[src/rtl/scan_dac_scheduler_pkg.sv]
// scan_dac_pkg: shared types and constants for the HV DAC scan scheduler.
//   state_t        scheduler FSM states
//   CMD_A..CMD_D   SPI command bytes per DAC channel (CMD_D also latches all outputs)
//   INIT_W0..W3    one-time DAC init frames sent after reset
//   scan constants step size, raster extents, start codes, laser pulse width
//   build_frame()  assembles {cmd, code} for a channel index
//   init_word()    selects the init frame for an index
package scan_dac_pkg;

   typedef enum logic [2:0] {
      ST_INIT  = 3'd0,
      ST_IDLE  = 3'd1,
      ST_SEND  = 3'd2,
      ST_HOST  = 3'd3,
      ST_WAIT  = 3'd4,
      ST_PULSE = 3'd5,
      ST_ADV   = 3'd6
   } state_t;

   localparam logic [7:0]  CMD_A   = 8'h00;
   localparam logic [7:0]  CMD_B   = 8'h01;
   localparam logic [7:0]  CMD_C   = 8'h02;
   localparam logic [7:0]  CMD_D   = 8'h13;

   localparam logic [23:0] INIT_W0 = 24'h290001;
   localparam logic [23:0] INIT_W1 = 24'h390001;
   localparam logic [23:0] INIT_W2 = 24'h20000F;
   localparam logic [23:0] INIT_W3 = 24'h300000;

   localparam logic [15:0] STEP      = 16'h04D0;
   localparam logic [5:0]  H_STEPS   = 6'd40;
   localparam logic [5:0]  V_STEPS   = 6'd40;
   localparam logic [15:0] XP0       = 16'h0DB9;
   localparam logic [15:0] XM0       = 16'hCE3C;
   localparam logic [15:0] YM0       = 16'h0DB9;
   localparam logic [15:0] YP0       = 16'hCE3C;
   localparam logic [3:0]  PULSE_CYC = 4'd8;

   function automatic logic [23:0] build_frame(input logic [1:0] ch, input logic [15:0] code);
      logic [7:0] cmd;
      case (ch)
         2'd0:    cmd = CMD_A;
         2'd1:    cmd = CMD_B;
         2'd2:    cmd = CMD_C;
         default: cmd = CMD_D;
      endcase
      return {cmd, code};
   endfunction

   function automatic logic [23:0] init_word(input logic [1:0] idx);
      logic [23:0] w;
      case (idx)
         2'd0:    w = INIT_W0;
         2'd1:    w = INIT_W1;
         2'd2:    w = INIT_W2;
         default: w = INIT_W3;
      endcase
      return w;
   endfunction

endpackage

[src/rtl/scan_dac_scheduler_scan_pos_gen.sv]
// scan_pos_gen: serpentine raster position and DAC channel codes.
//   fpgaclock, rst   clock, async active-low reset
//   adv              one-cycle strobe: step to the next scan point
//   code_a..code_d   current X+/X-/Y-/Y+ DAC codes
//   last_point       current point is the last of the frame
module scan_pos_gen
   import scan_dac_pkg::*;
(
   input  logic        fpgaclock,
   input  logic        rst,
   input  logic        adv,
   output logic [15:0] code_a,
   output logic [15:0] code_b,
   output logic [15:0] code_c,
   output logic [15:0] code_d,
   output logic        last_point
);

   logic [5:0]  h_q, h_d, v_q, v_d;
   logic        dir_q, dir_d;
   logic [15:0] a_q, a_d, b_q, b_d, c_q, c_d, d_q, d_d;

   assign last_point = (h_q == H_STEPS) && (v_q == V_STEPS);
   assign code_a = a_q;
   assign code_b = b_q;
   assign code_c = c_q;
   assign code_d = d_q;

   // Next position: X pair steps along the row, Y pair steps at row turns.
   always_comb begin
      h_d = h_q; v_d = v_q; dir_d = dir_q;
      a_d = a_q; b_d = b_q; c_d = c_q; d_d = d_q;
      if (adv) begin
         if (h_q == H_STEPS) begin
            if (v_q == V_STEPS) begin
               // end of frame: back to the raster origin
               h_d = 6'd0; v_d = 6'd0; dir_d = 1'b0;
               a_d = XP0; b_d = XM0; c_d = YM0; d_d = YP0;
            end else begin
               // row turn: X holds, Y pair steps, direction flips
               h_d   = 6'd0;
               v_d   = v_q + 6'd1;
               dir_d = ~dir_q;
               c_d   = c_q + STEP;
               d_d   = d_q - STEP;
            end
         end else begin
            h_d = h_q + 6'd1;
            if (dir_q) begin
               a_d = a_q - STEP;
               b_d = b_q + STEP;
            end else begin
               a_d = a_q + STEP;
               b_d = b_q - STEP;
            end
         end
      end else begin
         h_d = h_q;
         v_d = v_q;
      end
   end

   // Position and code registers.
   always_ff @(posedge fpgaclock or negedge rst) begin
      if (!rst) begin
         h_q <= 6'd0; v_q <= 6'd0; dir_q <= 1'b0;
         a_q <= XP0; b_q <= XM0; c_q <= YM0; d_q <= YP0;
      end else begin
         h_q <= h_d; v_q <= v_d; dir_q <= dir_d;
         a_q <= a_d; b_q <= b_d; c_q <= c_d; d_q <= d_d;
      end
   end

endmodule

[src/rtl/scan_dac_scheduler.sv]
// scan_dac_scheduler: sequences every frame to the 4-channel HV DAC shifter.
//   fpgaclock, rst      clock, async active-low reset
//   enable              scan run request (level)
//   host_req/host_word  host frame request, held until host_ack
//   host_ack            one-cycle pulse once the host frame has shifted out
//   spi_start/spi_word  frame launch to the shifter, word held until spi_done
//   spi_done            shifter completion pulse
//   pulse_out           laser drive, PULSE_CYC cycles per scan point
//   frame_done          one-cycle pulse after the last point of a frame
//   busy                scheduler is not idle
module scan_dac_scheduler
   import scan_dac_pkg::*;
(
   input  logic        fpgaclock,
   input  logic        rst,
   input  logic        enable,
   input  logic        host_req,
   input  logic [23:0] host_word,
   output logic        host_ack,
   output logic        spi_start,
   output logic [23:0] spi_word,
   input  logic        spi_done,
   output logic        pulse_out,
   output logic        frame_done,
   output logic        busy
);

   state_t      state_q, state_d;
   logic [1:0]  idx_q, idx_d;
   logic [3:0]  cnt_q, cnt_d;
   logic        init_done_q, init_done_d;
   logic        host_q, host_d;
   logic        spi_start_q, spi_start_d;
   logic [23:0] spi_word_q, spi_word_d;
   logic        pulse_q, pulse_d;
   logic        frame_done_q, frame_done_d;
   logic        host_ack_q, host_ack_d;
   logic        busy_q, busy_d;

   logic        adv_s, last_point_s;
   logic [15:0] code_a_s, code_b_s, code_c_s, code_d_s, code_sel_s;

   assign adv_s = (state_q == ST_ADV);

   scan_pos_gen u_pos (
      .fpgaclock  (fpgaclock),
      .rst        (rst),
      .adv        (adv_s),
      .code_a     (code_a_s),
      .code_b     (code_b_s),
      .code_c     (code_c_s),
      .code_d     (code_d_s),
      .last_point (last_point_s)
   );

   // Channel code for the frame currently being built.
   always_comb begin
      case (idx_q)
         2'd0:    code_sel_s = code_a_s;
         2'd1:    code_sel_s = code_b_s;
         2'd2:    code_sel_s = code_c_s;
         default: code_sel_s = code_d_s;
      endcase
   end

   // Scheduler next-state and next-output logic.
   always_comb begin
      state_d      = state_q;
      idx_d        = idx_q;
      cnt_d        = cnt_q;
      init_done_d  = init_done_q;
      host_d       = host_q;
      spi_start_d  = 1'b0;
      spi_word_d   = spi_word_q;
      pulse_d      = 1'b0;
      frame_done_d = 1'b0;
      host_ack_d   = 1'b0;
      case (state_q)
         ST_INIT: begin
            spi_start_d = 1'b1;
            spi_word_d  = init_word(idx_q);
            state_d     = ST_WAIT;
         end
         ST_IDLE: begin
            // host_ack_q masks the request still held in the ack cycle
            if (host_req && !host_ack_q) begin
               state_d = ST_HOST;
            end else if (enable) begin
               idx_d   = 2'd0;
               state_d = ST_SEND;
            end else begin
               state_d = ST_IDLE;
            end
         end
         ST_SEND: begin
            spi_start_d = 1'b1;
            spi_word_d  = build_frame(idx_q, code_sel_s);
            state_d     = ST_WAIT;
         end
         ST_HOST: begin
            spi_start_d = 1'b1;
            spi_word_d  = host_word;
            host_d      = 1'b1;
            state_d     = ST_WAIT;
         end
         ST_WAIT: begin
            // a done coincident with our own launch cannot belong to this frame
            if (spi_done && !spi_start_q) begin
               if (!init_done_q) begin
                  if (idx_q == 2'd3) begin
                     init_done_d = 1'b1;
                     idx_d       = 2'd0;
                     state_d     = ST_IDLE;
                  end else begin
                     idx_d   = idx_q + 2'd1;
                     state_d = ST_INIT;
                  end
               end else if (host_q) begin
                  host_d     = 1'b0;
                  host_ack_d = 1'b1;
                  state_d    = ST_IDLE;
               end else if (idx_q == 2'd3) begin
                  idx_d   = 2'd0;
                  cnt_d   = 4'd0;
                  pulse_d = 1'b1;
                  state_d = ST_PULSE;
               end else begin
                  idx_d   = idx_q + 2'd1;
                  state_d = ST_SEND;
               end
            end else begin
               state_d = ST_WAIT;
            end
         end
         ST_PULSE: begin
            if (cnt_q == (PULSE_CYC - 4'd1)) begin
               state_d = ST_ADV;
            end else begin
               cnt_d   = cnt_q + 4'd1;
               pulse_d = 1'b1;
            end
         end
         ST_ADV: begin
            frame_done_d = last_point_s;
            state_d      = ST_IDLE;
         end
         default: begin
            state_d = ST_INIT;
         end
      endcase
      busy_d = (state_d != ST_IDLE);
   end

   // State and registered outputs.
   always_ff @(posedge fpgaclock or negedge rst) begin
      if (!rst) begin
         state_q      <= ST_INIT;
         idx_q        <= 2'd0;
         cnt_q        <= 4'd0;
         init_done_q  <= 1'b0;
         host_q       <= 1'b0;
         spi_start_q  <= 1'b0;
         spi_word_q   <= 24'd0;
         pulse_q      <= 1'b0;
         frame_done_q <= 1'b0;
         host_ack_q   <= 1'b0;
         busy_q       <= 1'b0;
      end else begin
         state_q      <= state_d;
         idx_q        <= idx_d;
         cnt_q        <= cnt_d;
         init_done_q  <= init_done_d;
         host_q       <= host_d;
         spi_start_q  <= spi_start_d;
         spi_word_q   <= spi_word_d;
         pulse_q      <= pulse_d;
         frame_done_q <= frame_done_d;
         host_ack_q   <= host_ack_d;
         busy_q       <= busy_d;
      end
   end

   assign spi_start  = spi_start_q;
   assign spi_word   = spi_word_q;
   assign pulse_out  = pulse_q;
   assign frame_done = frame_done_q;
   assign host_ack   = host_ack_q;
   assign busy       = busy_q;

endmodule

[config.mk]
export PLATFORM = ihp-sg13g2
export DESIGN_NAME = scan_dac_scheduler
export DESIGN_NICKNAME = d
export VERILOG_FILES = /design/src/rtl/scan_dac_scheduler_pkg.sv /design/src/rtl/scan_dac_scheduler_scan_pos_gen.sv /design/src/rtl/scan_dac_scheduler.sv
export SDC_FILE = /design/constraint.sdc
export NUM_CORES = 1
export LEC_CHECK = 0
export BUFFER_PORTS_ARGS = -buffer_cell sg13g2_buf_2
export CORE_MARGIN = 18
export CORE_UTILIZATION = 42
export CTS_BUF_LIST = sg13g2_buf_8
export DETAILED_ROUTE_END_ITERATION = 8
export GPL_TIMING_DRIVEN = 0
export PLACE_DENSITY_LB_ADDON = 0.08
export SYNTH_ARGS = -nofsm -noshare
export SYNTH_HDL_FRONTEND = slang
export SYNTH_SLANG_ARGS = --single-unit
[constraint.sdc]
create_clock -name fpgaclock -period 1.25 [get_ports fpgaclock]
set_input_delay 0.125 -clock fpgaclock [delete_from_list [all_inputs] [get_ports fpgaclock]]
set_output_delay 0.125 -clock fpgaclock [all_outputs]
set_load 0.005 [all_outputs]
Yosys cells after proc, flatten, opt, wreduce, memory -nomap -nowiden
Cells that the tools add are included.
Cells by class
  add/subtract/negate cells: 10
  multiply operators: 0
  divide/modulo/power cells: 0
  order comparisons: 0
  equal/unequal tests: 22
  shift operators: 0
  mux-type cells: 53
  bitwise operators: 1
  reductions and logical operators: 18
Operators by type and width (count)
  $mux W16: 8
  $pmux W24 S3: 1
  $pmux W21 S3: 1
  $add A16 B11 Y16 const B: 3
  $pmux W16 S3: 1
  $sub A16 B11 Y16 const B: 3
  $mux W4: 5
  $mux W1: 16
  $mux W2: 8
  $ne A2 B2 Y1 const B: 8
  $mux W3: 5
  $pmux W3 S5: 1
  $pmux W5 S3: 1
  $add A6 B1 Y6 const B: 2
  $eq A6 B6 Y1 const B: 2
  $mux W6: 2
  $eq A3 B3 Y1 const B: 3
  $pmux W4 S2: 1
  $eq A3 B2 Y1 const B: 2
  $reduce_and A2 Y1: 3
  $reduce_and A6 Y1: 1
  $reduce_bool A2 Y1: 3
  $reduce_and A5 Y1: 1
  $add A4 B1 Y4 const B: 1
  17 further kinds: 22
Storage, ports and cells
  bits in registers: 117
  latch bits: 0
  memory bits (writable): 0
  bits in read-only memories: 0
  input bits: 29
  output and inout bits: 29
  logic and storage cells: 122
  memories kept: 0

Logic depth before layout (Yosys ltp)
Gate-level depths: netlist of the first run.
  word-level depth: 7
  mapped depth: 10

Modules after synthesis
Synthesis of the first run repeated with hierarchy kept, for this count alone.
Second synthesis, totals
  cell total of the unflattened synthesis: 797
  area total of the unflattened synthesis: 12021.0 sq um
By module, submodules not included
  scan_pos_gen: times used 1, cells each 539, area an instance 7690.8 sq um, sequential area each 3086.3 sq um
  scan_dac_scheduler: times used 1, cells each 258, area an instance 4330.3 sq um, sequential area each 1959.6 sq um

Worst setup path before layout of the first run
No wires, ideal clock.
  kind: reg2reg
  start point: register u_pos.a_q[5], in the netlist u_pos.code_a[5]
  end point: register u_pos.a_q[14], in the netlist u_pos.code_a[14]
  setup time: 128 ps
  arrival time: 1125 ps
  slack: -3 ps
  stages on the path, launching flop included: 9
  clock period less this slack: 1253 ps
  cell sequence: dfrbpq_1 > buf_4 > nand2b_1 > a21oi_1 > nor3_1 > a21o_1 > mux2_1 > or3_1 > o21ai_1
Between the ends
  word-level cells in the longest chain between the ends: 3
  elaborated cells on any way between the ends: 4
Ends and longest elaborated chain
  start: declaration: line scan_dac_scheduler_scan_pos_gen.sv:21  | logic [15:0] a_q, a_d, b_q, b_d, c_q, c_d, d_q, d_d;
  start signal: assignment: line scan_dac_scheduler_scan_pos_gen.sv:67  | a_q <= XP0; b_q <= XM0; c_q <= YM0; d_q <= YP0;
  start signal: assignment: line scan_dac_scheduler_scan_pos_gen.sv:70  | a_q <= a_d; b_q <= b_d; c_q <= c_d; d_q <= d_d;
  $add A16 B11 Y16 or $sub A16 B11 Y16 (tied branches): line scan_dac_scheduler_scan_pos_gen.sv:53, scan_dac_scheduler_scan_pos_gen.sv:50
  $mux W16 (*): line scan_dac_scheduler_scan_pos_gen.sv:49  | if (dir_q) begin
  $mux W16 (*): line scan_dac_scheduler_scan_pos_gen.sv:34  | if (h_q == H_STEPS) begin
Mark *: on every way between the ends. The rest lies on a longest branch, timed or not.
A chain may end at the register's enable or synchronous reset.

Final worst setup path of the first run
  start point: register u_pos.h_q[0]
  end point: register u_pos.a_q[7], in the netlist u_pos.code_a[7]
Between the ends
  word-level cells in the longest chain between the ends: 3
  elaborated cells on any way between the ends: 4
Ends and longest elaborated chain
  start: declaration: line scan_dac_scheduler_scan_pos_gen.sv:19  | logic [5:0] h_q, h_d, v_q, v_d;
  start signal: assignment: line scan_dac_scheduler_scan_pos_gen.sv:66  | h_q <= 6'd0; v_q <= 6'd0; dir_q <= 1'b0;
  start signal: assignment: line scan_dac_scheduler_scan_pos_gen.sv:69  | h_q <= h_d; v_q <= v_d; dir_q <= dir_d;
  $eq A6 B6 Y1 (*): line scan_dac_scheduler_scan_pos_gen.sv:34
  $ne A2 B2 Y1 (no source line)
  $reduce_and A2 Y1 (no source line)
Marks and branches as above.

==> flow_results.org, run 1 <==
** Global routing
- Across every metal layer, demand over resource in global routing totals 0.0904.
- Number of antenna violations at the first check in global routing :: 0
- Global-route wire length before repair :: 39,800 um
- Entering global routing, the biggest net connects 17 pins.
- The via count of the first global-routing pass came to 5,645.
- Overflow left after global routing :: 0

** Min path
- Type of the worst min-delay path :: input port to flop

** Worst setup path
- Critical path, cell by cell :: nor4_2 > nand3_1 > buf_4 > buf_8 > buf_1 > buf_8 > and2_2 > buf_8 > buf_4 > a21o_1 > a21o_1
- Critical Path Start Type :: flop
- On the critical path, the stage with the largest delay is an instance of dfrbpq_2.
- CP Data Arrival Time :: 1.49 ns
- The cell that appears most often on the critical path is buf_8.
- The worst setup path is of the flop to flop kind.
- For this run, the slowest stage of the critical path takes 0.19 ns.
- Category of the worst setup path capture point :: flop
- CP Max Fanout :: 4
- Critical path required time :: 1.37 ns

** Run status
- Status :: complete, but fails checks
- Failing checks :: fanout limit, setup timing

** Logic synthesis
- Average size of a mapped cell :: 15.4 sq um
- In this run, distinct cell masters in the synthesized netlist total 33.
- Proportion of synthesized area in mux cells :: 0.0602
- The share of the synthesized area in compound gates (AO/OA/AOI/OAI) was 0.159.
- Share of the yosys chip area belonging to registers :: 0.463
- Simple-gate portion of the synthesized area :: 0.208
- After synthesis, the largest family of logic cells by area is simple AND/OR/NAND/NOR gates.
- Gate count of the mapped netlist :: 706
- Post-synthesis cell area :: 10,900 sq um
- When the netlist entered floorplanning its net count stood at 735.
- Total of flip-flops plus latches after synthesis :: 103
- Of the total synthesized cell area, the portion taken by XOR and XNOR cells is 0.0399.
- For this run, the number of Yosys warnings is 1.

** STA
- Slew Limit Fails :: 0
- Setup violations remaining at the end of the flow were counted as 35.
- Clock skew on the completed layout was measured at 0.0108 ns.
- Setup repair after global routing could not meet its margin everywhere.
- Final number of hold-violating endpoints :: 0
- The worst pin sits at a relative slew slack of 0.895.
- Portion of the clock cycle consumed by the worst path in the final layout :: 1.10
- Across all setup checks in the final design, the least slack found is -0.122 ns.
- Number of max-fanout violations in the final report :: 1
- Worst Tran Pin Value :: 0.264 ns
- Post-route minimum period :: 1.37 ns
- Achievable clock frequency :: 729 MHz

** Clock tree
- After clock tree synthesis, the clock-pin slew on the worst setup and hold paths is 0.03 ns.
- Clk root buf :: buf_8
- The clock passes through at most 2 buffers.
- CTS Buf Count :: 17
- Clock H-tree levels :: 4
- Clock network latency to the later pin of the worst-skew pair :: 0.24 ns
- For this design, the CTS-stage hold fixing added 0 buffers.
- TritonCTS built the clock tree.
- The clock drives 103 sinks.

** Power and ir drop
- Cell area power density :: 904 nW/um^2
- Switching share of power :: 0.292
- The internal power of the cells totals 0.00893 W.
- Static leakage :: 819 nW
- The share of total power dissipated in sequential elements is 0.481.
- VDD sags by at most 8.50 mV.
- Of the total power, combinational logic draws 0.371.
- Reported net switching power :: 0.00368 W
- The design draws 0.0126 W.
- Proportion of power drawn by the clock network :: 0.148

** Detailed routing
- Wire length reported by the detailed router :: 26,400 um
- After the first detailed-routing iteration, the DRC count stood at 452.
- Summing over every cut layer, the via total after detailed routing is 5,776.
- Post-route antenna net violation count :: 0
- For this run, design rule violations remaining after detail routing come to 0.
- Per-cell routed wire length :: 29.5 um
- Using the TritonRoute via totals, the vias-per-cell ratio works out to 6.46.
- Number of optimization iterations in the first detailed-route pass :: 5

** Final layout
- Filler cell count in the final layout :: 1,433
- Net count, final :: 916
- Area growth, synth to finish :: 27.9%
- Inserted Diodes :: 0
- Of the cells placed in the final design, the portion with a size suffix greater than 1 is 0.245.
- Once layout is complete, the utilization of the core stands at 0.547.

** Job
- Count of max-cap constraint violations :: 0

** Floorplan
- The core region is 25,500 sq um.
- The die covers 38,900 sq um.
- From bottom edge to top edge, the die measures 197 um.
- Die width :: 197 um
- The design received a total of 0 well taps at floorplan.
- Row cnt :: 42
- Initial standard-cell utilization of the core :: 0.427
- Ports :: 58

** Place
- Detailed placement finished with a half-perimeter wire length of 19,500 um.
- Gp weighted congestion :: 0.471
- Count of input and output buffers :: 57
==> routing by layer <==
metal   GRT usage  wire, um
Metal4    0.00766      1460
Metal2      0.230     13700
Metal3      0.136     11200
Metal5          0         0
==> logic make-up after synthesis <==
group,after synthesis
buffers and inverters,111
AO/OA/AOI/OAI,173
multiplexers,23
XOR/XNOR,30
AND/OR/NAND/NOR,266
flip-flops,103
==> cell usage after synthesis, drive strengths merged <==
cell type	instances	area (sq um)
dfrbpq	103	5050
o21ai	82	744
nand2	69	504
nor2	60	439
buf	57	474
inv	54	294
a22oi	36	391
a21oi	30	272
nand3	28	254
nand2b	23	209
xnor2	22	319
a21o	21	267
nor3	21	198
nor2b	20	185
and2	18	163
mux4	12	457
mux2	11	200
nor4	8	98.0
xor2	8	116
or2	5	45.4
or3	5	63.5
a221oi	4	58.1
and3	3	38.1
nand3b	3	38.1
nand4	3	32.7
==> placed cells by master, fill, tap and decap left out, types with 2 or more instances in the layout <==
| cell | instances |
|---|---|
| a21o_1 | 21 |
| a21oi_1 | 24 |
| a21oi_2 | 6 |
| a221oi_1 | 4 |
| a22oi_1 | 36 |
| and2_1 | 17 |
| and3_1 | 3 |
| buf_1 | 77 |
| buf_16 | 10 |
| buf_2 | 83 |
| buf_4 | 11 |
| buf_8 | 55 |
| dfrbpq_1 | 94 |
| dfrbpq_2 | 9 |
| inv_1 | 62 |
| mux2_1 | 11 |
| mux4_1 | 12 |
| nand2_1 | 53 |
| nand2_2 | 16 |
| nand2b_1 | 23 |
| nand3_1 | 28 |
| nand3b_1 | 3 |
| nand4_1 | 3 |
| nor2_1 | 51 |
| nor2_2 | 9 |
| nor2b_1 | 16 |
| nor2b_2 | 4 |
| nor3_1 | 14 |
| nor3_2 | 7 |
| nor4_1 | 2 |
| nor4_2 | 6 |
| o21ai_1 | 82 |
| or2_1 | 4 |
| or3_1 | 5 |
| xnor2_1 | 22 |
| xor2_1 | 8 |
==> power groups by stage <==
stage	registers (W)	logic, W	clock network, W
after floorplan	0.00592	0.00270	0
after global placement	0.00599	0.00378	0
after detailed placement	0.00601	0.00403	0
after CTS	0.00605	0.00446	0.00191
after global routing	0.00614	0.00513	0.00204
final	0.00607	0.00468	0.00187
==> worst paths after layout <==
| path | to | slack (ns) | from | cells after the start |
|---|---|---|---|---|
| max reg2reg | u_pos.code_a[7] | -0.12 | u_pos.h_q[0] | 11 |
| min reg2reg | u_pos.code_c[0] | 0.27 | u_pos.code_c[0] | 1 |
| max | u_pos.code_a[7] | -0.12 | u_pos.h_q[0] | 11 |
| max in group asynchronous | spi_word[23] | 0.34 | rst | 4 |
| min | spi_word[21] | 0.06 | host_word[21] | 3 |
| min in group asynchronous | u_pos.h_q[5] | 0.27 | rst | 2 |
==> cell type report <==
type	instances	area, sq um	area share
buffer	48	673	0.0482
clock buffer	17	401	0.0287
clock inverter	9	49.0	0.00351
inverter	54	299	0.0215
multi-input combinational	492	5320	0.381
sequential	103	5060	0.363
timing repair buffer	171	2150	0.154
==> metrics by stage <==
step	setup slack, ns	TNS (ns)	hold WS, ns	cells	area [sq um]
floorplan	0.0216	0	0.222	706	10900
global placement	-0.499	-60.47	0.266	763	11400
detailed placement	-0.689	-34.48	0.268	820	11800
CTS	-0.0815	-1.23	0.0389	890	13500
global route	-0.239	-7.27	0.0547	894	14000
finish	-0.122	-2.28	0.0582	894	14000
==> worst max-delay path, delay by kind of cell, from the launching register on <==
family	cells	cell delay, ns
simple gates	3	0.34
buf+inv	6	0.51
flops	1	0.19
compound gates	2	0.22
==> registers in the layout (all words and copies together) (netlist names) <==
name	cells
u_pos.code_d	12
u_pos.h_q	6
u_pos.code_c	13
u_pos.v_q	6
cnt_q	4
pulse_out	1
busy	1
spi_word	24
idx_q	2
init_done_q	1
host_q	1
u_pos.code_b	12
frame_done	1
spi_start	1
host_ack	1
u_pos.code_a	13
u_pos.dir_q	1
state_q	3
==> repair_timing <==
action                     CTS  global route
cloned                       0             0
setup endpoints to repair   88            81
pin swaps                   37            32
gates resized for setup    137            64
setup buffers               52             8
No activity file was read; power rests on OpenSTA's default activity.
==> run 2, diff against run 1 <==
==> constraint.sdc (replaced) <==
create_clock -name fpgaclock -period 1.7 [get_ports fpgaclock]
set_input_delay 0.17 -clock fpgaclock [delete_from_list [all_inputs] [get_ports fpgaclock]]
set_output_delay 0.17 -clock fpgaclock [all_outputs]
set_load 0.005 [all_outputs]
==> run 2 against run 1 <==
Compared with the run above: sequential power down 28%; sequential cell count did not move; design area decreased by 11%; largest power group unchanged; the flow finishes with violations (fanout limit); final cell count decreased by 4.3%; maximum frequency decreased by 15%; clock power down 27%; clock-buffer cell count unchanged; worst setup slack gained 0.22 ns; critical endpoint is now u_pos.code_b[14]; hold slack better by 0.052 ns; critical path depth unchanged; die area did not move.
==> flow_results.org, run 2 (synthesized netlist as in run 1, its figures left out) <==
** Run status
- The flow ran to the end, but the final reports show violations.
- The checks that failed: fanout limit.

** Place
- Place WS :: -0.121 ns
- Port buffering added 57 buffers.
- DP HPWL :: 19,000 um
- In this run the cell area measured after placement is 11,800 sq um.
- Routability-driven placement finished with a final weighted congestion of 0.478.

** Floorplan
- Placeable core region :: 25,500 sq um
- Taps Inserted :: 0
- Area of the die :: 38,900 sq um
- Die Height :: 197 um
- Die width :: 197 um
- The initialized floorplan defines 42 standard-cell rows.
- The initial utilization of the core area, before any placement, comes to 0.427.
- 58 I/O pins were placed.

** Global routing
- Metal4 demand-to-capacity share in global routing :: 0.00183
- Grt peak-use layer :: Metal2
- Global routing finished with a remaining overflow of 0.
- For this run, global-route usage on Metal3 was measured as 0.139.
- The first global-routing pass estimated 37,700 um of wire.
- Across every metal layer, demand over resource in global routing totals 0.0846.
- Pin count of the biggest net entering global routing :: 17
- Grt Metal2 use :: 0.204
- Via count of the first global-routing pass :: 5,593
- Number of antenna violations at the first check in global routing :: 0

** STA
- The hold violation total from the final report came to 0.
- Portion of the clock cycle consumed by the worst path in the final layout :: 0.944
- Final-report setup violation count :: 0
- The final count of pins violating max slew was 0.
- The worst pin sits at a relative slew slack of 0.858.
- Worst Tran Pin Value :: 0.356 ns
- Across all setup checks in the final design, the least slack found is 0.0947 ns.
- Layout Skew :: 0.00491 ns
- Achievable clock frequency :: 623 MHz
- Post-route minimum period :: 1.61 ns
- Number of max-fanout violations in the final report :: 1
- For the final routed database, the setup TNS stands at 0 ns.

** Worst setup path
- Category of the worst setup path capture point :: flop
- Cell type of the slowest stage on the worst timing path :: dfrbpq_1
- Tracing the worst setup path back leads to its startpoint at u_pos.dir_q.
- The worst register-to-register path begins at u_pos.dir_q.
- The cell that appears most often on the critical path is buf_2.
- CP Data Arrival Time :: 1.72 ns
- Critical path, cell by cell :: buf_2 > buf_2 > buf_2 > buf_2 > buf_2 > buf_2 > buf_2 > nand3_1 > nand3b_1 > a21oi_1 > nand3b_1
- Largest stage delay on the critical path :: 0.17 ns
- Critical Path Start Type :: flop
- At the worst endpoint, the required time is 1.82 ns.
- The critical path contains buffers and inverters numbering 7 combined.
- In this run the worst path has a maximum fanout of 8.
- The critical path in this run is classified as flop to flop.
- Worst path top cell family by delay :: buffers and inverters

** Final layout
- Cell area after layout :: 12,500 sq um
- Most frequent cells in the layout :: dfrbpq_1, buf_2, buf_1
- The multi-input combinational cells in the finished layout cover a total of 5120 sq um.
- 0 antenna diodes ended up in the layout.
- FF+latch area :: 5050 sq um
- Number of flip-flops in the largest register :: 24
- Leading cell type in the layout, fill and taps excluded :: dfrbpq_1
- Filler cell count in the final layout :: 1,524
- Net count, final :: 878
- Area growth, synth to finish :: 14.2%
- Fraction of final layout cells sized beyond drive strength 1 :: 0.144

** Detailed routing
- Per-cell routed wire length :: 28.7 um
- Wire length reported by the detailed router :: 24,600 um
- The first routing iteration left 317 violations.
- Detailed-route via count :: 5,331
- Post-route antenna net violation count :: 0
- For this run, design rule violations remaining after detail routing come to 0.
- Number of optimization iterations in the first detailed-route pass :: 4
- Using the TritonRoute via totals, the vias-per-cell ratio works out to 6.23.

** Clock tree
- CTS clk-pin slew, worst paths :: 0.03 ns
- TritonCTS built the clock tree.
- Largest buffer count on any clock path :: 2
- Hold Buf Count CTS :: 0
- Clock network latency to the later pin of the worst-skew pair :: 0.24 ns
- CTS Buf Count :: 17
- Clock H-tree levels :: 4
- Sink Count :: 103
- Clk root buf :: buf_8

** Job
- The tool flagged a number of max-cap violations equal to 0.

** Power and ir drop
- Cell area power density :: 704 nW/um^2
- After layout, the design draws a total of 0.00878 W.
- Static leakage :: 873 nW
- The worst-case IR drop observed on VDD is 15.4 mV.

** Min path
- The min-delay analysis places its worst path in the category input port to flop.
- In this run the most critical hold path is launched from host_word[21].
## run 2: cell types whose count changed in the layout (fill, tap and decap cells not counted), sizes merged
cell | previous run | this run
buf | 236 | 198
## run 2: path summary, 6_finish.rpt
kind | endpoint | slack [ns] | depth (start not counted)
hold / removal | spi_word[21] | 0.11 | 3
hold reg to reg | cnt_q[3] | 0.27 | 1
max in group asynchronous | spi_word[22] | 0.61 | 5
setup reg to reg | u_pos.code_b[14] | 0.09 | 11
min in group asynchronous | u_pos.code_c[0] | 0.48 | 3
setup / recovery | u_pos.code_b[14] | 0.09 | 11
## run 2: layer usage
layer   wire length (um)  vias up
Metal3             11400       80
Metal2             12600     2467
Metal5                 0        -
Metal1                 -     2784
Metal4               638        0
## run 2: timing repair
item | in CTS | in global routing
endpoints found under the setup margin | 44 | 57
pin swaps | 2 | 1
setup buffers | 5 | 4
gates resized for setup | 7 | 16
## run 2: per-stage QoR
stage          hold WS, ns   util  std cells
2_1_floorplan        0.256      -        706
3_3_place_gp         0.266  0.447        763
3_5_place_dp         0.268  0.464        821
4_1_cts             0.0879  0.484        852
5_1_grt             0.0985  0.488        856
6_report             0.110  0.488        856
## run 2: power by group
part | total (W) | switching [W] | internal [W]
combinational | 0.00302 | 0.00171 | 0.00132
sequential | 0.00438 | 0.000242 | 0.00414
clock | 0.00137 | 0.000627 | 0.000746
total | 0.00878 | 0.00258 | 0.00620
## run 2: final cells by class
cell class	count	area share
clock inverter	9	0.00393
buffer	57	0.0380
clock buffer	17	0.0322
inverter	54	0.0236
multi-input combinational	492	0.411
sequential	103	0.405
timing repair buffer	124	0.0858
## run 2: worst reg2reg max path, stage by stage, from the launching register on
cell	delay [ns]
dfrbpq_1	0.17
buf_2	0.13
buf_2	0.12
buf_2	0.13
buf_2	0.12
buf_2	0.13
buf_2	0.12
buf_2	0.16
nand3_1	0.12
nand3b_1	0.13
a21oi_1	0.09
nand3b_1	0.08
